The PDK used here is ASAP7 with modified .lib files: the timing, capacitance and power values were changed, while the .lef, .gds and wire RC files are unchanged. All results below are for the modified .lib, and differ from what the original PDK gives.

[src/rtl/packed_array_serializer_if.sv]
// Handshake bundle for packed_array_serializer.
//   Upstream side : i_valid, i_data (whole [N-1:0][W-1:0] array), o_ready
//   Downstream side: o_valid, o_data, o_index, o_last, i_ready
//   Status        : o_busy (an array is held)
// slave modport is the serializer; master modport is whoever drives it.
interface packed_array_serializer_if #(
  parameter int N  = 10,
  parameter int W  = 20,
  parameter int IW = (N > 1) ? $clog2(N) : 1
);
  logic                  i_valid;
  logic                  o_ready;
  logic [N-1:0][W-1:0]   i_data;
  logic                  o_valid;
  logic                  i_ready;
  logic [W-1:0]          o_data;
  logic [IW-1:0]         o_index;
  logic                  o_last;
  logic                  o_busy;

  modport slave (
    input  i_valid, i_data, i_ready,
    output o_ready, o_valid, o_data, o_index, o_last, o_busy
  );

  modport master (
    output i_valid, i_data, i_ready,
    input  o_ready, o_valid, o_data, o_index, o_last, o_busy
  );
endinterface

[src/rtl/packed_array_serializer.sv]
// packed_array_serializer
// Captures a packed [N-1:0][W-1:0] array in one valid/ready beat and emits
// its N elements one per accepted beat, MSB element first by default
// (LSB_FIRST=1 reverses the order).
// Ports:
//   i_clk  - clock, rising edge
//   i_rst  - asynchronous active-high reset
//   bus    - packed_array_serializer_if.slave: i_valid/o_ready/i_data in,
//            o_valid/i_ready/o_data/o_index/o_last out, o_busy status
// All outputs come from registers; only o_ready also looks at i_ready, so a
// new array can be taken on the final beat of the current one.
module packed_array_serializer #(
  parameter  int N         = 10,
  parameter  int W         = 20,
  parameter  int LSB_FIRST = 0,
  localparam int IW        = (N > 1) ? $clog2(N) : 1
) (
  input  logic                          i_clk,
  input  logic                          i_rst,
  packed_array_serializer_if.slave      bus
);

  typedef enum logic {IDLE, SEND} state_t;

  localparam logic [IW-1:0] TOP_IDX   = IW'(N - 1);
  localparam logic [IW-1:0] FIRST_IDX = (LSB_FIRST != 0) ? '0 : TOP_IDX;
  localparam logic [IW-1:0] LAST_IDX  = (LSB_FIRST != 0) ? TOP_IDX : '0;

  state_t               state_q;
  logic [N-1:0][W-1:0]  arr_q;
  logic [IW-1:0]        idx_q;

  logic sending, last, fire, cap;

  assign sending = (state_q == SEND);
  assign last    = sending && (idx_q == LAST_IDX);
  assign fire    = sending && bus.i_ready;
  // Ready on the final accepted beat too: that is what makes arrays
  // stream back-to-back without a bubble.
  assign bus.o_ready = (state_q == IDLE) || (fire && last);
  assign cap         = bus.i_valid && bus.o_ready;

  assign bus.o_valid = sending;
  assign bus.o_busy  = sending;
  assign bus.o_last  = last;
  assign bus.o_index = idx_q;
  assign bus.o_data  = arr_q[idx_q];

  always_ff @(posedge i_clk or posedge i_rst) begin
    if (i_rst) begin
      state_q <= IDLE;
      arr_q   <= '0;
      idx_q   <= '0;
    end else if (cap) begin
      // Covers both the idle capture and the capture on a final beat.
      state_q <= SEND;
      arr_q   <= bus.i_data;
      idx_q   <= FIRST_IDX;
    end else if (fire) begin
      if (last) begin
        state_q <= IDLE;
      end else if (LSB_FIRST != 0) begin
        idx_q <= idx_q + 1'b1;
      end else begin
        idx_q <= idx_q - 1'b1;
      end
    end
  end

endmodule

[src/flat_wrapper.sv]
// flat-port wrapper written by rule: the top's interface ports become plain ports
module packed_array_serializer_flat 
#(
  parameter  int N         = 10,
  parameter  int W         = 20,
  parameter  int LSB_FIRST = 0,
  localparam int IW        = (N > 1) ? $clog2(N) : 1
)
  (i_clk, i_rst, bus_i_valid, bus_i_data, bus_i_ready, bus_o_ready, bus_o_valid, bus_o_data, bus_o_index, bus_o_last, bus_o_busy);
  packed_array_serializer_if #(.N(N), .W(W)) bus_i ();
  input  logic i_clk;
  input  logic i_rst;
  input wire logic [$bits(bus_i.i_valid)-1:0] bus_i_valid;
  input wire logic [$bits(bus_i.i_data)-1:0] bus_i_data;
  input wire logic [$bits(bus_i.i_ready)-1:0] bus_i_ready;
  output wire logic [$bits(bus_i.o_ready)-1:0] bus_o_ready;
  output wire logic [$bits(bus_i.o_valid)-1:0] bus_o_valid;
  output wire logic [$bits(bus_i.o_data)-1:0] bus_o_data;
  output wire logic [$bits(bus_i.o_index)-1:0] bus_o_index;
  output wire logic [$bits(bus_i.o_last)-1:0] bus_o_last;
  output wire logic [$bits(bus_i.o_busy)-1:0] bus_o_busy;
  assign bus_i.i_valid = bus_i_valid;
  assign bus_i.i_data = bus_i_data;
  assign bus_i.i_ready = bus_i_ready;
  assign bus_o_ready = bus_i.o_ready;
  assign bus_o_valid = bus_i.o_valid;
  assign bus_o_data = bus_i.o_data;
  assign bus_o_index = bus_i.o_index;
  assign bus_o_last = bus_i.o_last;
  assign bus_o_busy = bus_i.o_busy;
  packed_array_serializer #(.N(N), .W(W), .LSB_FIRST(LSB_FIRST)) u_core (.i_clk(i_clk), .i_rst(i_rst), .bus(bus_i));
endmodule
[config.mk]
export PLATFORM = asap7
export DESIGN_NAME = packed_array_serializer_flat
export DESIGN_NICKNAME = d
export VERILOG_FILES = /design/src/rtl/packed_array_serializer_if.sv /design/src/rtl/packed_array_serializer.sv /design/src/flat_wrapper.sv
export SDC_FILE = /design/constraint.sdc
export NUM_CORES = 1
export LEC_CHECK = 0
export ABC_AREA = 0
export BC_NLDM_LIB_FILES = /design/modified/asap7sc7p5t_AO_RVT_FF_nldm_211120.lib /design/modified/asap7sc7p5t_INVBUF_RVT_FF_nldm_220122.lib /design/modified/asap7sc7p5t_OA_RVT_FF_nldm_211120.lib /design/modified/asap7sc7p5t_SIMPLE_RVT_FF_nldm_211120.lib /design/modified/asap7sc7p5t_SEQ_RVT_FF_nldm_220123.lib
export BUFFER_PORTS_ARGS = -buffer_cell BUFx2_ASAP7_75t_R
export CORE_ASPECT_RATIO = 0.9
export CORE_UTILIZATION = 55
export CORNER = BC
export CTS_CLUSTER_DIAMETER = 5
export DETAILED_ROUTE_END_ITERATION = 6
export HOLD_SLACK_MARGIN = 2.0
export PLACE_DENSITY = 0.87
export SLEW_MARGIN = 20
export SYNTH_ARGS = -nofsm -noshare
export SYNTH_HDL_FRONTEND = slang
export SYNTH_SLANG_ARGS = --single-unit
[constraint.sdc]
# times in ps, capacitances in fF
create_clock -name i_clk -period 271 [get_ports i_clk]
set_input_delay 27.1 -clock i_clk [delete_from_list [all_inputs] [get_ports i_clk]]
set_output_delay 27.1 -clock i_clk [all_outputs]
set_load 2 [all_outputs]
[asap7_excerpts/config.mk]
# Some lines of asap7/config.mk
# The design's config.mk overrides what is set with ?=.
export DONT_USE_CELLS          = *x1p*_ASAP7* *xp*_ASAP7*
export DONT_USE_CELLS          += SDF* ICG*
export IO_PLACER_H             ?= M4
export IO_PLACER_V             ?= M5
export MIN_ROUTING_LAYER       ?= M2
export MIN_CLK_ROUTING_LAYER   ?= M4
export MAX_ROUTING_LAYER       ?= M7
[asap7_excerpts/tech.lef]
# Some lines of asap7/lef/asap7_tech_1x_201209.lef
LAYER M2
  TYPE ROUTING ;
  DIRECTION HORIZONTAL ;
  WIDTH 0.018 ;
  PITCH 0.045 0.036 ;
END M2
LAYER M3
  TYPE ROUTING ;
  DIRECTION VERTICAL ;
  PITCH 0.036 ;
  WIDTH 0.018 ;
END M3
LAYER M4
  TYPE ROUTING ;
  DIRECTION HORIZONTAL ;
  PITCH 0.048 ;
  WIDTH 0.024 ;
END M4
LAYER M5
  TYPE ROUTING ;
  DIRECTION VERTICAL ;
  PITCH 0.048 ;
  WIDTH 0.024 ;
END M5
LAYER M6
  TYPE ROUTING ;
  DIRECTION HORIZONTAL ;
  PITCH 0.064 ;
  WIDTH 0.032 ;
END M6
LAYER M7
  TYPE ROUTING ;
  DIRECTION VERTICAL ;
  PITCH 0.064 ;
  WIDTH 0.032 ;
  TYPE ROUTING ;
  DIRECTION VERTICAL ;
END M7
# Some lines of asap7/lef/asap7sc7p5t_28_R_1x_220121a.lef
SITE asap7sc7p5t
  CLASS CORE ;
  SIZE 0.054 BY 0.270 ;
END asap7sc7p5t
[asap7_excerpts/setRC.tcl]
# Some lines of asap7/setRC.tcl
# kohm/um and fF/um, for estimates until the routed wires are extracted.
set_layer_rc -layer M2 -resistance 4.62311E-02 -capacitance 1.84542E-01
set_layer_rc -layer M3 -resistance 3.63251E-02 -capacitance 1.53955E-01
set_layer_rc -layer M4 -resistance 2.03083E-02 -capacitance 1.89434E-01
set_layer_rc -layer M5 -resistance 1.93005E-02 -capacitance 1.71593E-01
set_layer_rc -layer M6 -resistance 1.18619E-02 -capacitance 1.76146E-01
set_layer_rc -layer M7 -resistance 1.25311E-02 -capacitance 1.47030E-01
set_wire_rc -signal -resistance 3.23151E-02 -capacitance 1.73323E-01
set_wire_rc -clock -resistance 5.13971E-02 -capacitance 1.44549E-01
[asap7_excerpts/modified/cells.lib]
/* Modified .lib (not the original ASAP7 values) */
/* An excerpt, not the whole library; the values are the modified ones that the flow read. Cells:
   for some kinds of gate, the type with the most instances after synthesis. Some cells of the worst
   setup path after layout are included. Delay tables are given for some arcs of that path, cut to
   the rows and columns near its slews and loads. Where several tables fit an arc's edges, the
   slowest sets its delay; tables that set no delay on this path are left out. The other tables are
   samples, cut to their first index points. Units and nominal conditions, the same in each file,
   are given once. Other cells, attributes and tables are omitted. */
/* /design/modified/asap7sc7p5t_AO_RVT_FF_nldm_211120.lib (modified) */
library (asap7sc7p5t_AO_RVT_FF_nldm_211120) {
  delay_model : table_lookup;
  capacitive_load_unit (1,ff);
  leakage_power_unit : "1pW";
  time_unit : "1ps";
  voltage_unit : "1V";
  input_threshold_pct_fall : 50;
  input_threshold_pct_rise : 50;
  nom_voltage : 0.77;
  output_threshold_pct_fall : 50;
  output_threshold_pct_rise : 50;
  slew_lower_threshold_pct_fall : 10;
  slew_lower_threshold_pct_rise : 10;
  slew_upper_threshold_pct_fall : 90;
  slew_upper_threshold_pct_rise : 90;
  lu_table_template (delay_template_7x7_x1) {
    variable_1 : input_net_transition;
    variable_2 : total_output_net_capacitance;
  }
  cell (AO21x1_ASAP7_75t_R) {
    area : 0.08748;
    leakage_power () {
      value : 235.383;
    }
    pin (Y) {
      direction : output;
      function : "(A1 * A2) + (B)";
      timing () {
        related_pin : "A1";
        timing_sense : positive_unate;
        timing_type : combinational;
        cell_rise (delay_template_7x7_x1) {
          index_1 ("5, 10, 20");
          index_2 ("0.72, 1.44");
          values ( \
            "9.59829, 11.369", \
            "10.2817, 12.0553", \
            "11.4133, 13.2193" \
          );
        }
      }
    }
    pin (A1) {
      direction : input;
      capacitance : 0.688209;
      rise_capacitance : 0.688209;
      fall_capacitance : 0.678873;
    }
    pin (A2) {
      direction : input;
      capacitance : 0.703932;
      rise_capacitance : 0.703932;
      fall_capacitance : 0.703741;
    }
    pin (B) {
      direction : input;
      capacitance : 0.704254;
      rise_capacitance : 0.695768;
      fall_capacitance : 0.704254;
    }
  }
}
/* /design/modified/asap7sc7p5t_INVBUF_RVT_FF_nldm_220122.lib (modified) */
library (asap7sc7p5t_INVBUF_RVT_FF_nldm_211120) {
  lu_table_template (delay_template_7x7_x1) {
    variable_1 : input_net_transition;
    variable_2 : total_output_net_capacitance;
  }
  cell (BUFx10_ASAP7_75t_R) {
    area : 0.20412;
    pin (Y) {
      direction : output;
      function : "A";
      timing () {
        related_pin : "A";
        timing_sense : positive_unate;
        timing_type : combinational;
        cell_fall (delay_template_7x7_x1) {
          index_1 ("20, 40, 80");
          index_2 ("46.08, 92.16");
          values ( \
            "25.5862, 34.6217", \
            "30.1979, 39.2334", \
            "36.7555, 45.882" \
          );
        }
      }
    }
    pin (A) {
      direction : input;
      capacitance : 1.40217;
      rise_capacitance : 1.4005;
      fall_capacitance : 1.40217;
    }
  }
  cell (BUFx2_ASAP7_75t_R) {
    area : 0.0729;
    leakage_power () {
      value : 131.338;
    }
    pin (Y) {
      direction : output;
      function : "A";
    }
    pin (A) {
      direction : input;
      capacitance : 0.605894;
      rise_capacitance : 0.605894;
      fall_capacitance : 0.605541;
    }
  }
  cell (INVx1_ASAP7_75t_R) {
    area : 0.04374;
    leakage_power () {
      value : 48.9243;
    }
    pin (Y) {
      direction : output;
      function : "!A";
      timing () {
        related_pin : "A";
        timing_sense : negative_unate;
        timing_type : combinational;
        cell_rise (delay_template_7x7_x1) {
          index_1 ("5, 10, 20");
          index_2 ("0.72, 1.44");
          values ( \
            "3.80956, 5.2581", \
            "4.89367, 6.49158", \
            "6.42789, 8.5504" \
          );
        }
      }
    }
    pin (A) {
      direction : input;
      capacitance : 0.567484;
      rise_capacitance : 0.567453;
      fall_capacitance : 0.567484;
    }
  }
}
/* /design/modified/asap7sc7p5t_OA_RVT_FF_nldm_211120.lib (modified) */
library (asap7sc7p5t_OA_RVT_FF_nldm_211120) {
  lu_table_template (delay_template_7x7_x1) {
    variable_1 : input_net_transition;
    variable_2 : total_output_net_capacitance;
  }
  power_lut_template (power_template_7x7_x1) {
    variable_1 : input_transition_time;
    variable_2 : total_output_net_capacitance;
  }
  cell (OA211x2_ASAP7_75t_R) {
    area : 0.11664;
    pin (Y) {
      direction : output;
      function : "(A1 * B * C) + (A2 * B * C)";
      timing () {
        related_pin : "C";
        timing_sense : positive_unate;
        timing_type : combinational;
        when : "(A1 * !A2 * B)";
        cell_rise (delay_template_7x7_x1) {
          index_1 ("20, 40, 80, 160");
          index_2 ("1.44, 2.88");
          values ( \
            "16.9659, 19.144", \
            "18.5685, 20.7919", \
            "20.7644, 23.0301", \
            "23.3065, 25.6847" \
          );
        }
      }
    }
    pin (A1) {
      direction : input;
      capacitance : 0.492461;
      rise_capacitance : 0.488341;
      fall_capacitance : 0.492461;
    }
    pin (A2) {
      direction : input;
      capacitance : 0.519081;
      rise_capacitance : 0.518761;
      fall_capacitance : 0.519081;
    }
    pin (B) {
      direction : input;
      capacitance : 0.397685;
      rise_capacitance : 0.397685;
      fall_capacitance : 0.391565;
    }
    pin (C) {
      direction : input;
      capacitance : 0.407008;
      rise_capacitance : 0.407008;
      fall_capacitance : 0.399619;
    }
  }
  cell (OA21x2_ASAP7_75t_R) {
    area : 0.10206;
    leakage_power () {
      value : 157.463;
    }
    pin (Y) {
      direction : output;
      function : "(A1 * B) + (A2 * B)";
      internal_power () {
        related_pin : "B";
        when : "(!A1 * A2)";
        rise_power (power_template_7x7_x1) {
          index_1 ("5, 10, 20");
          index_2 ("1.44, 2.88");
          values ( \
            "0.196779, 0.205885", \
            "0.191432, 0.199934", \
            "0.187122, 0.193206" \
          );
        }
      }
    }
    pin (A1) {
      direction : input;
      capacitance : 0.562705;
      rise_capacitance : 0.555209;
      fall_capacitance : 0.562705;
    }
    pin (A2) {
      direction : input;
      capacitance : 0.590126;
      rise_capacitance : 0.590126;
      fall_capacitance : 0.590063;
    }
    pin (B) {
      direction : input;
      capacitance : 0.579052;
      rise_capacitance : 0.579052;
      fall_capacitance : 0.572619;
    }
  }
}
/* /design/modified/asap7sc7p5t_SIMPLE_RVT_FF_nldm_211120.lib (modified) */
library (asap7sc7p5t_SIMPLE_RVT_FF_nldm_250407) {
  lu_table_template (delay_template_7x7) {
    variable_1 : input_net_transition;
    variable_2 : total_output_net_capacitance;
  }
  power_lut_template (power_template_7x7) {
    variable_1 : input_transition_time;
    variable_2 : total_output_net_capacitance;
  }
  cell (AND3x1_ASAP7_75t_R) {
    area : 0.08748;
    cell_leakage_power : 173.457;
    leakage_power () {
      value : 173.457;
    }
    pin (Y) {
      direction : output;
      function : "(A * B * C)";
      timing () {
        related_pin : "A";
        timing_sense : positive_unate;
        timing_type : combinational;
        cell_rise (delay_template_7x7) {
          index_1 ("5, 10, 20");
          index_2 ("0.72, 1.44");
          values ( \
            "20.3637, 23.6733", \
            "21.9871, 25.2783", \
            "25.2052, 28.5137" \
          );
        }
      }
    }
    pin (A) {
      direction : input;
      capacitance : 0.666388;
      rise_capacitance : 0.66547;
      fall_capacitance : 0.666388;
    }
    pin (B) {
      direction : input;
      capacitance : 0.624696;
      rise_capacitance : 0.624696;
      fall_capacitance : 0.613302;
    }
    pin (C) {
      direction : input;
      capacitance : 0.658325;
      rise_capacitance : 0.658325;
      fall_capacitance : 0.646148;
    }
  }
  cell (NAND2x1_ASAP7_75t_R) {
    area : 0.08748;
    cell_leakage_power : 195.701;
    leakage_power () {
      value : 195.701;
    }
    pin (Y) {
      direction : output;
      function : "(!A) + (!B)";
      timing () {
        related_pin : "A";
        timing_sense : negative_unate;
        timing_type : combinational;
        cell_rise (delay_template_7x7) {
          index_1 ("160, 320");
          index_2 ("1.44, 2.88");
          values ( \
            "49.2192, 61.3664", \
            "71.2919, 86.682" \
          );
        }
      }
      internal_power () {
        related_pin : "B";
        rise_power (power_template_7x7) {
          index_1 ("5, 10");
          index_2 ("0.72, 1.44");
          values ( \
            "0.139856, 0.152907", \
            "0.127557, 0.13888" \
          );
        }
      }
    }
    pin (A) {
      direction : input;
      capacitance : 1.17609;
      rise_capacitance : 1.17609;
      fall_capacitance : 1.13939;
    }
    pin (B) {
      direction : input;
      capacitance : 1.1778;
      rise_capacitance : 1.17604;
      fall_capacitance : 1.1778;
    }
  }
  cell (OR4x1_ASAP7_75t_R) {
    area : 0.10206;
    cell_leakage_power : 189.846;
    leakage_power () {
      value : 189.846;
    }
    pin (Y) {
      direction : output;
      function : "(A) + (B) + (C) + (D)";
      timing () {
        related_pin : "D";
        timing_sense : positive_unate;
        timing_type : combinational;
        cell_rise (delay_template_7x7) {
          index_1 ("5, 10");
          index_2 ("0.72, 1.44");
          values ( \
            "9.8604, 11.767", \
            "11.2309, 13.1322" \
          );
        }
      }
    }
    pin (A) {
      direction : input;
      capacitance : 0.525544;
      rise_capacitance : 0.525544;
      fall_capacitance : 0.524304;
    }
    pin (B) {
      direction : input;
      capacitance : 0.490916;
      rise_capacitance : 0.481715;
      fall_capacitance : 0.490916;
    }
    pin (C) {
      direction : input;
      capacitance : 0.489867;
      rise_capacitance : 0.479733;
      fall_capacitance : 0.489867;
    }
    pin (D) {
      direction : input;
      capacitance : 0.504354;
      rise_capacitance : 0.493336;
      fall_capacitance : 0.504354;
    }
  }
  cell (TIEHIx1_ASAP7_75t_R) {
    area : 0.04374;
    cell_leakage_power : 1.91131;
    leakage_power () {
      value : 1.91131;
    }
    pin (H) {
      direction : output;
      function : "1";
    }
  }
  cell (XNOR2x2_ASAP7_75t_R) {
    area : 0.16038;
    cell_leakage_power : 416.786;
    leakage_power () {
      value : 416.786;
    }
    pin (Y) {
      direction : output;
      function : "(A * B) + (!A * !B)";
      timing () {
        related_pin : "A";
        timing_sense : non_unate;
        timing_type : combinational;
        cell_rise (delay_template_7x7) {
          index_1 ("5, 10, 20");
          index_2 ("1.44, 2.88");
          values ( \
            "23.0162, 25.533", \
            "24.2987, 26.8215", \
            "26.5433, 29.0629" \
          );
        }
      }
    }
    pin (A) {
      direction : input;
      capacitance : 1.03895;
      rise_capacitance : 1.0328;
      fall_capacitance : 1.03895;
    }
    pin (B) {
      direction : input;
      capacitance : 0.973766;
      rise_capacitance : 0.973766;
      fall_capacitance : 0.881488;
    }
  }
}
/* /design/modified/asap7sc7p5t_SEQ_RVT_FF_nldm_220123.lib (modified) */
library (asap7sc7p5t_SEQ_RVT_FF_nldm_220123) {
  lu_table_template (delay_template_7x7) {
    variable_1 : input_net_transition;
    variable_2 : total_output_net_capacitance;
  }
  power_lut_template (passive_power_template_7x1) {
    variable_1 : input_transition_time;
  }
  cell (DFFASRHQNx1_ASAP7_75t_R) {
    area : 0.37908;
    leakage_power () {
      value : 249.779;
    }
    pin (QN) {
      direction : output;
      function : "IQN";
      timing () {
        related_pin : "CLK";
        timing_sense : non_unate;
        timing_type : rising_edge;
        cell_fall (delay_template_7x7) {
          index_1 ("10, 20");
          index_2 ("1.44, 2.88, 5.76, 11.52");
          values ( \
            "29.3845, 33.8061, 40.5474, 51.4221", \
            "31.3417, 35.7694, 42.511, 53.3837" \
          );
        }
      }
    }
    pin (CLK) {
      direction : input;
      capacitance : 0.387427;
      rise_capacitance : 0.387427;
      fall_capacitance : 0.387278;
      internal_power () {
        when : "(!D * !RESETN * !SETN * !QN)";
        rise_power (passive_power_template_7x1) {
          index_1 ("5, 10");
          values ( \
            "0.21408, 0.210982" \
          );
        }
      }
    }
    pin (D) {
      direction : input;
      capacitance : 0.48004;
      rise_capacitance : 0.48004;
      fall_capacitance : 0.477793;
    }
    pin (RESETN) {
      direction : input;
      capacitance : 0.61824;
      rise_capacitance : 0.61824;
      fall_capacitance : 0.616233;
    }
    pin (SETN) {
      direction : input;
      capacitance : 0.896634;
      rise_capacitance : 0.894825;
      fall_capacitance : 0.896634;
    }
    ff (IQN,IQNN) {
      clear : "!SETN";
      clocked_on : "CLK";
      next_state : "!D";
      preset : "!RESETN";
    }
  }
}
The following results are with the modified .lib, not the original.
# After elaboration in Yosys (flattened, before gate mapping)
# Index checks and enable logic that the tools add are counted.
# word_totals
reg_bits	205
inputBits	204
out_inout_bits	28
wordCells	34
# classes
add_sub_neg	1
magnitude_cmp	1
n_eq_ne	1
muxes	8
n_bitwise	1
n_reduce_logical	10
# op_table
operator	count
$bmux 20 s4	1
$mux 20	1
$mux 4	3
$lt 4x5->1 const B	1
$logic_and 1x1->1	4
$logic_not 4->1	1
$reduce_and 2->1	2
$reduce_bool 2->1	2
$sub 4x1->4 const B	1
$mux 1	3
$ne 2x2->1 const B	1
$logic_or 1x1->1	1
$not 1->1	1

# Logic depth before layout (Yosys ltp)
# logic_depth
ltp_word	7
ltp_mapped	8
depth_no_buf	4

# Least setup slack after synthesis
# Ideal clock, no wire load.
# synth_timing
path_type	register -> output
startpoint	register u_core.idx_q[1], in the netlist u_core.bus.o_index[1]
endpoint	output port bus_o_data[0]
arrival_time_ps	144.3
t_required_ps	243.9
path_slack_ps	99.6
stages_incl_launch_ff	6
path_buffers	1
cell_sequence	DFFASRHQNx1 -> INVx1 -> AND3x1 -> BUFx2 -> OA211x2 -> OR4x1
# synth_via
elab_chain_cells	2
# synth_rtl
element	line_no	rtl
start, declared	packed_array_serializer.sv:31	logic [IW-1:0] idx_q;
start signal, assigned	packed_array_serializer.sv:63	idx_q <= idx_q + 1'b1;
start signal, assigned	packed_array_serializer.sv:65	idx_q <= idx_q - 1'b1;
$bmux 20 s4	packed_array_serializer.sv:47	assign bus.o_data = arr_q[idx_q];
$mux 20 (implied by the code)	packed_array_serializer.sv:47	
end, declared	flat_wrapper.sv:18	output wire logic [$bits(bus_i.o_data)-1:0] bus_o_data;
# Every way passes these cells. The select of a mux whose other input is x is not followed.

# Final worst setup path
# layout_timing
startpoint	register u_core.idx_q[0], in the netlist u_core.bus.o_index[0]
endpoint	output port bus_o_data[10]
# The elaborated chain is that of the path after synthesis.

# Use of the excerpt's cells after synthesis
# synth_cells_by_type
cell_type	count	area_um2
NAND2x1	303	26.506
OA21x2	219	22.351
DFFASRHQNx1	205	77.711
INVx1	103	4.505
OA211x2	100	11.664
BUFx2	52	3.791
OR4x1	19	1.939
AND3x1	5	0.437
AO21x1	2	0.175
XNOR2x2	1	0.160
TIEHIx1	1	0.044
types not in the excerpt (14)	46	7.859
all cells	1056	157.143

# Cell delays on the worst setup path of the routed design
# Loads are pin plus wire capacitance. Wire resistance can move a delay away from a plain table lookup.
# layout_launch
path_type	register -> output
launch_clock_arrival_ps	60.4
# layout_path_arcs
cell_type	arc	edge_in_out	wire_delay_in_ps	input_slew_ps	fanout	output_load_fF	cell_delay_ps	out_arrival_ps
DFFASRHQNx1	CLK to QN	rise to fall	0.0	10.2	5	4.77	38.1	98.5
BUFx10	A to Y	fall to fall	0.4	26.8	74	72.82	19.8	118.7
NAND2x1	A to Y	fall to rise	53.1	167.4	1	2.10	55.8	227.6
OA211x2	C to Y	rise to rise	0.4	59.7	1	0.65	18.4	246.5
OR4x1	D to Y	rise to rise	0.0	7.6	1	1.06	11.4	258.0
BUFx2	A to Y	rise to rise	0.1	8.0	1	2.34	11.7	269.8
# layout_capture
arrival_time_ps	270.1
t_required_ps	243.9
path_slack_ps	-26.2

The following results are with the modified .lib, not the original.
==> impl_metrics.py <==
metrics = {
    "global_routing": {
        "grt_pass1_wl_um": 6373,
        "grtUsageTotal_pct": 14.14,
        "grt_max_degree": 95,
        "grt.overflow.total": 0,
        "grt_pass1_vias": 12089,
    },
    "timing": {
        "setup-violations-final": 17,
        "period_share_pct": 109.7,
        "slew_headroom_pct": 41.23,
        "finalHoldViolations": 1,
        "fmax_mhz": 3365,
        "slew_viol_final": 0,
        "worst_pin_slew_ps": 188.1,
        "setup_ws_ps": -26.20,
        "period_needed_ps": 297.2,
        "hold_ws_ps": -2.026,
        "fin_worst_skew_ps": 7.109,
    },
    "worst_hold_path": {
        "hp-class": "in -> async",
    },
    "drt": {
        "drtAntennaViolNets": 0,
        "vias": 15049,
        "firstDrtPassIters": 4,
        "drt_iter0_markers": 398,
        "drc": 0,
        "drt_wl_total_um": 4968,
        "viasPerCell": 6.800,
        "wl_per_cell_um": 2.245,
    },
    "pwr": {
        "irDropWorstVdd_mv": 8.336,
        "p_per_area_nw_per_um2": 26750,
        "power.switching_mw": 2.642,
        "p_clk_share_pct": 14.7,
        "p_leak_nw": 218.7,
        "share_seq_of_total_power_pct": 30.4,
        "p_int_mw": 3.557,
        "p_comb_share_pct": 54.9,
        "switching_share_pct": 42.62,
    },
    "placed_design": {
        "post-dp-hpwl_um": 2765,
        "port_buffers": 231,
        "place_area_um2": 178.4,
        "place.gp.congestion": 0.5925,
    },
    "setup_path": {
        "cp_cell_sequence": "BUFx10, NAND2x1, OA211x2, OR4x1, BUFx2",
        "cp-end-kind": "output pin",
        "cp.required_ps": 244,
        "path_max_fanout": 74,
        "critical-path-max-stage-delay_ps": 56,
        "arrival_ps": 270,
        "startpoint_type": "flop",
        "crit_slowest_cell": "NAND2x1",
        "path_class": "reg -> out",
    },
    "synth": {
        "ys_ff_latch": 205,
        "synth.area.top_cells": "DFFASRHQNx1, NAND2x1, OA21x2, OA211x2, BUFx12f",
        "synth_top_area_share_pct": 49.45,
        "ys_seq_area_share_pct": 49.45,
        "synthCells": 1056,
        "netlist_area_um2": 157.1,
        "post-synth-top-area-cell": "DFFASRHQNx1",
        "avgSynthCellArea_um2": 0.1488,
        "ys_types": 25,
        "yosys_warnings": 1,
    },
    "job": {
        "maxCapViolCount": 0,
    },
    "clocking": {
        "cts_tree": "built",
        "clock-root-buffer": "BUFx4",
        "clock_latency_ps": 60,
        "clk_path_buf_depth": 3,
        "cts_buffers": 31,
        "clkTransAtPathRegs_ps": 10,
        "h-tree-depth": 1,
        "cts.sinks": 205,
    },
    "status": {
        "violations": "hold timing, setup timing",
        "status": "finished, violations left",
    },
    "cells_and_area": {
        "layout-drive-gt1-share_pct": 59.67,
        "synthToLayoutAreaGrowth_pct": 47.49,
        "final_cell_area_um2": 231.8,
        "fin_nets": 2275,
        "antenna_cells": 0,
    },
    "floorplan": {
        "initial_utilization_pct": 55.53,
        "num_rows": 59,
        "ios": 232,
        "core_area_um2": 283.0,
        "die_area_um2": 357.4,
        "die_w_um": 19.82,
        "die-height_um": 18.04,
    },
}
==> worst paths after layout <==
path / startpoint / to / slack, ps / cells after the start
max in group asynchronous: i_rst / u_core.arr_q[95] / 205 / 5
min in group i_clk: bus_i_data[66] / u_core.arr_q[66] / 5 / 5
setup reg to reg: u_core.bus.o_index[3] / u_core.arr_q[172] / 16 / 6
hold / removal: i_rst / u_core.arr_q[67] / -2 / 5
hold reg to reg: u_core.bus.o_index[3] / u_core.bus.o_index[3] / 38 / 1
setup / recovery: u_core.bus.o_index[0] / bus_o_data[10] / -26 / 5
==> area by class of cell <==
type / count / area, µm²
Clock buffer: 35 / 5.876
Clock inverter: 22 / 2.231
Fill cell: 1045 / 51.25
Inverter: 105 / 4.666
Multi-Input combinational cell: 665 / 65.30
Sequential cell: 205 / 77.71
Tap cell: 118 / 3.441
Tie cell: 205 / 8.967
Timing Repair Buffer: 858 / 63.57
==> metrics by stage <==
stage	std cells	setup WS [ps]	total power, mW	TNS [ps]	util, %
global placement	1545	67.35	4.405	0	63.03
global route	2213	-6.655	6.357	-36.79	81.89
floorplan	1260	18.95	4.011	0	-
CTS	1923	3.768	5.663	0	74.16
detailed placement	1545	61.85	4.433	0	63.03
finish	2213	-26.20	6.200	-229.0	81.89
==> state kept, by name (all words and copies together), names as in the netlist <==
name	count
u_core.bus.o_busy	1
u_core.arr_q	200
u_core.bus.o_index	4
==> repair_timing <==
item,in CTS,in global routing
setup endpoints to repair,0,20
setup buffers,0,3
resized for setup,0,16
hold buffers,321,286
hold endpoints to repair,232,97
==> metal layers <==
layer	wire length, µm	track usage [%]	share of wire (%)	up-vias
M2	1397	32.97	28	7828
M7	0	0	0	-
M1	-	-	-	5312
M5	252	3.749	5.1	2
M6	5	0	0.10	0
M3	2540	28.64	51	1620
M4	772	4.371	16	287
==> placed cells by master (no fill, tap or decap), types with 15 or more instances in the layout <==
master,Yosys,routed
BUFx2,52,838
BUFx8,0,29
DFFASRHQNx1,205,205
INVx1,103,105
INVx4,0,15
NAND2x1,303,298
OA211x2,100,100
OA21x2,219,219
OR4x1,19,19
TIEHIx1,1,205
==> cells by family (layout without fill, tap and decap cells) <==
family / count (synthesis) / in the layout / share of synthesized area (%)
buffers and inverters: 185 / 1020 / 9.176
flip-flops: 205 / 205 / 49.45
AO/OA/AOI/OAI: 327 / 327 / 22.22
XOR/XNOR: 2 / 2 / 0.2041
AND/OR/NAND/NOR: 336 / 336 / 18.92
other: 1 / 205 / 0.02783
==> synth_stat cells <==
library cell    n
AND2x2          4
AND3x1          5
AND4x1          2
AND5x1          1
AO21x1          2
AO32x1          1
AO33x2          1
AOI21x1         1
BUFx12f        20
BUFx2          52
BUFx3           7
BUFx6f          1
DFFASRHQNx1   205
INVx1         103
INVx2           2
NAND2x1       303
OA211x2       100
OA21x2        219
OAI21x1         3
OR2x2           1
OR3x1           1
OR4x1          19
TIEHIx1         1
XNOR2x2         1
XOR2x2          1
==> worst max-delay path: cells and delay by family (launching register included) <==
kind            cells  cell delay [ps]
simple gates        2               67
flops               1               38
compound gates      1               18
buf+inv             2               32
==> power groups by stage <==
| stage | Clock [mW] | Sequential [mW] | Combinational (mW) |
|---|---|---|---|
| global route | 0.943 | 1.90 | 3.51 |
| finish | 0.910 | 1.88 | 3.41 |
| CTS | 0.894 | 1.84 | 2.92 |
| floorplan | 0 | 1.78 | 2.23 |
| detailed placement | 0 | 1.85 | 2.59 |
| global placement | 0 | 1.84 | 2.57 |
Power figures use the tool's default switching activity.
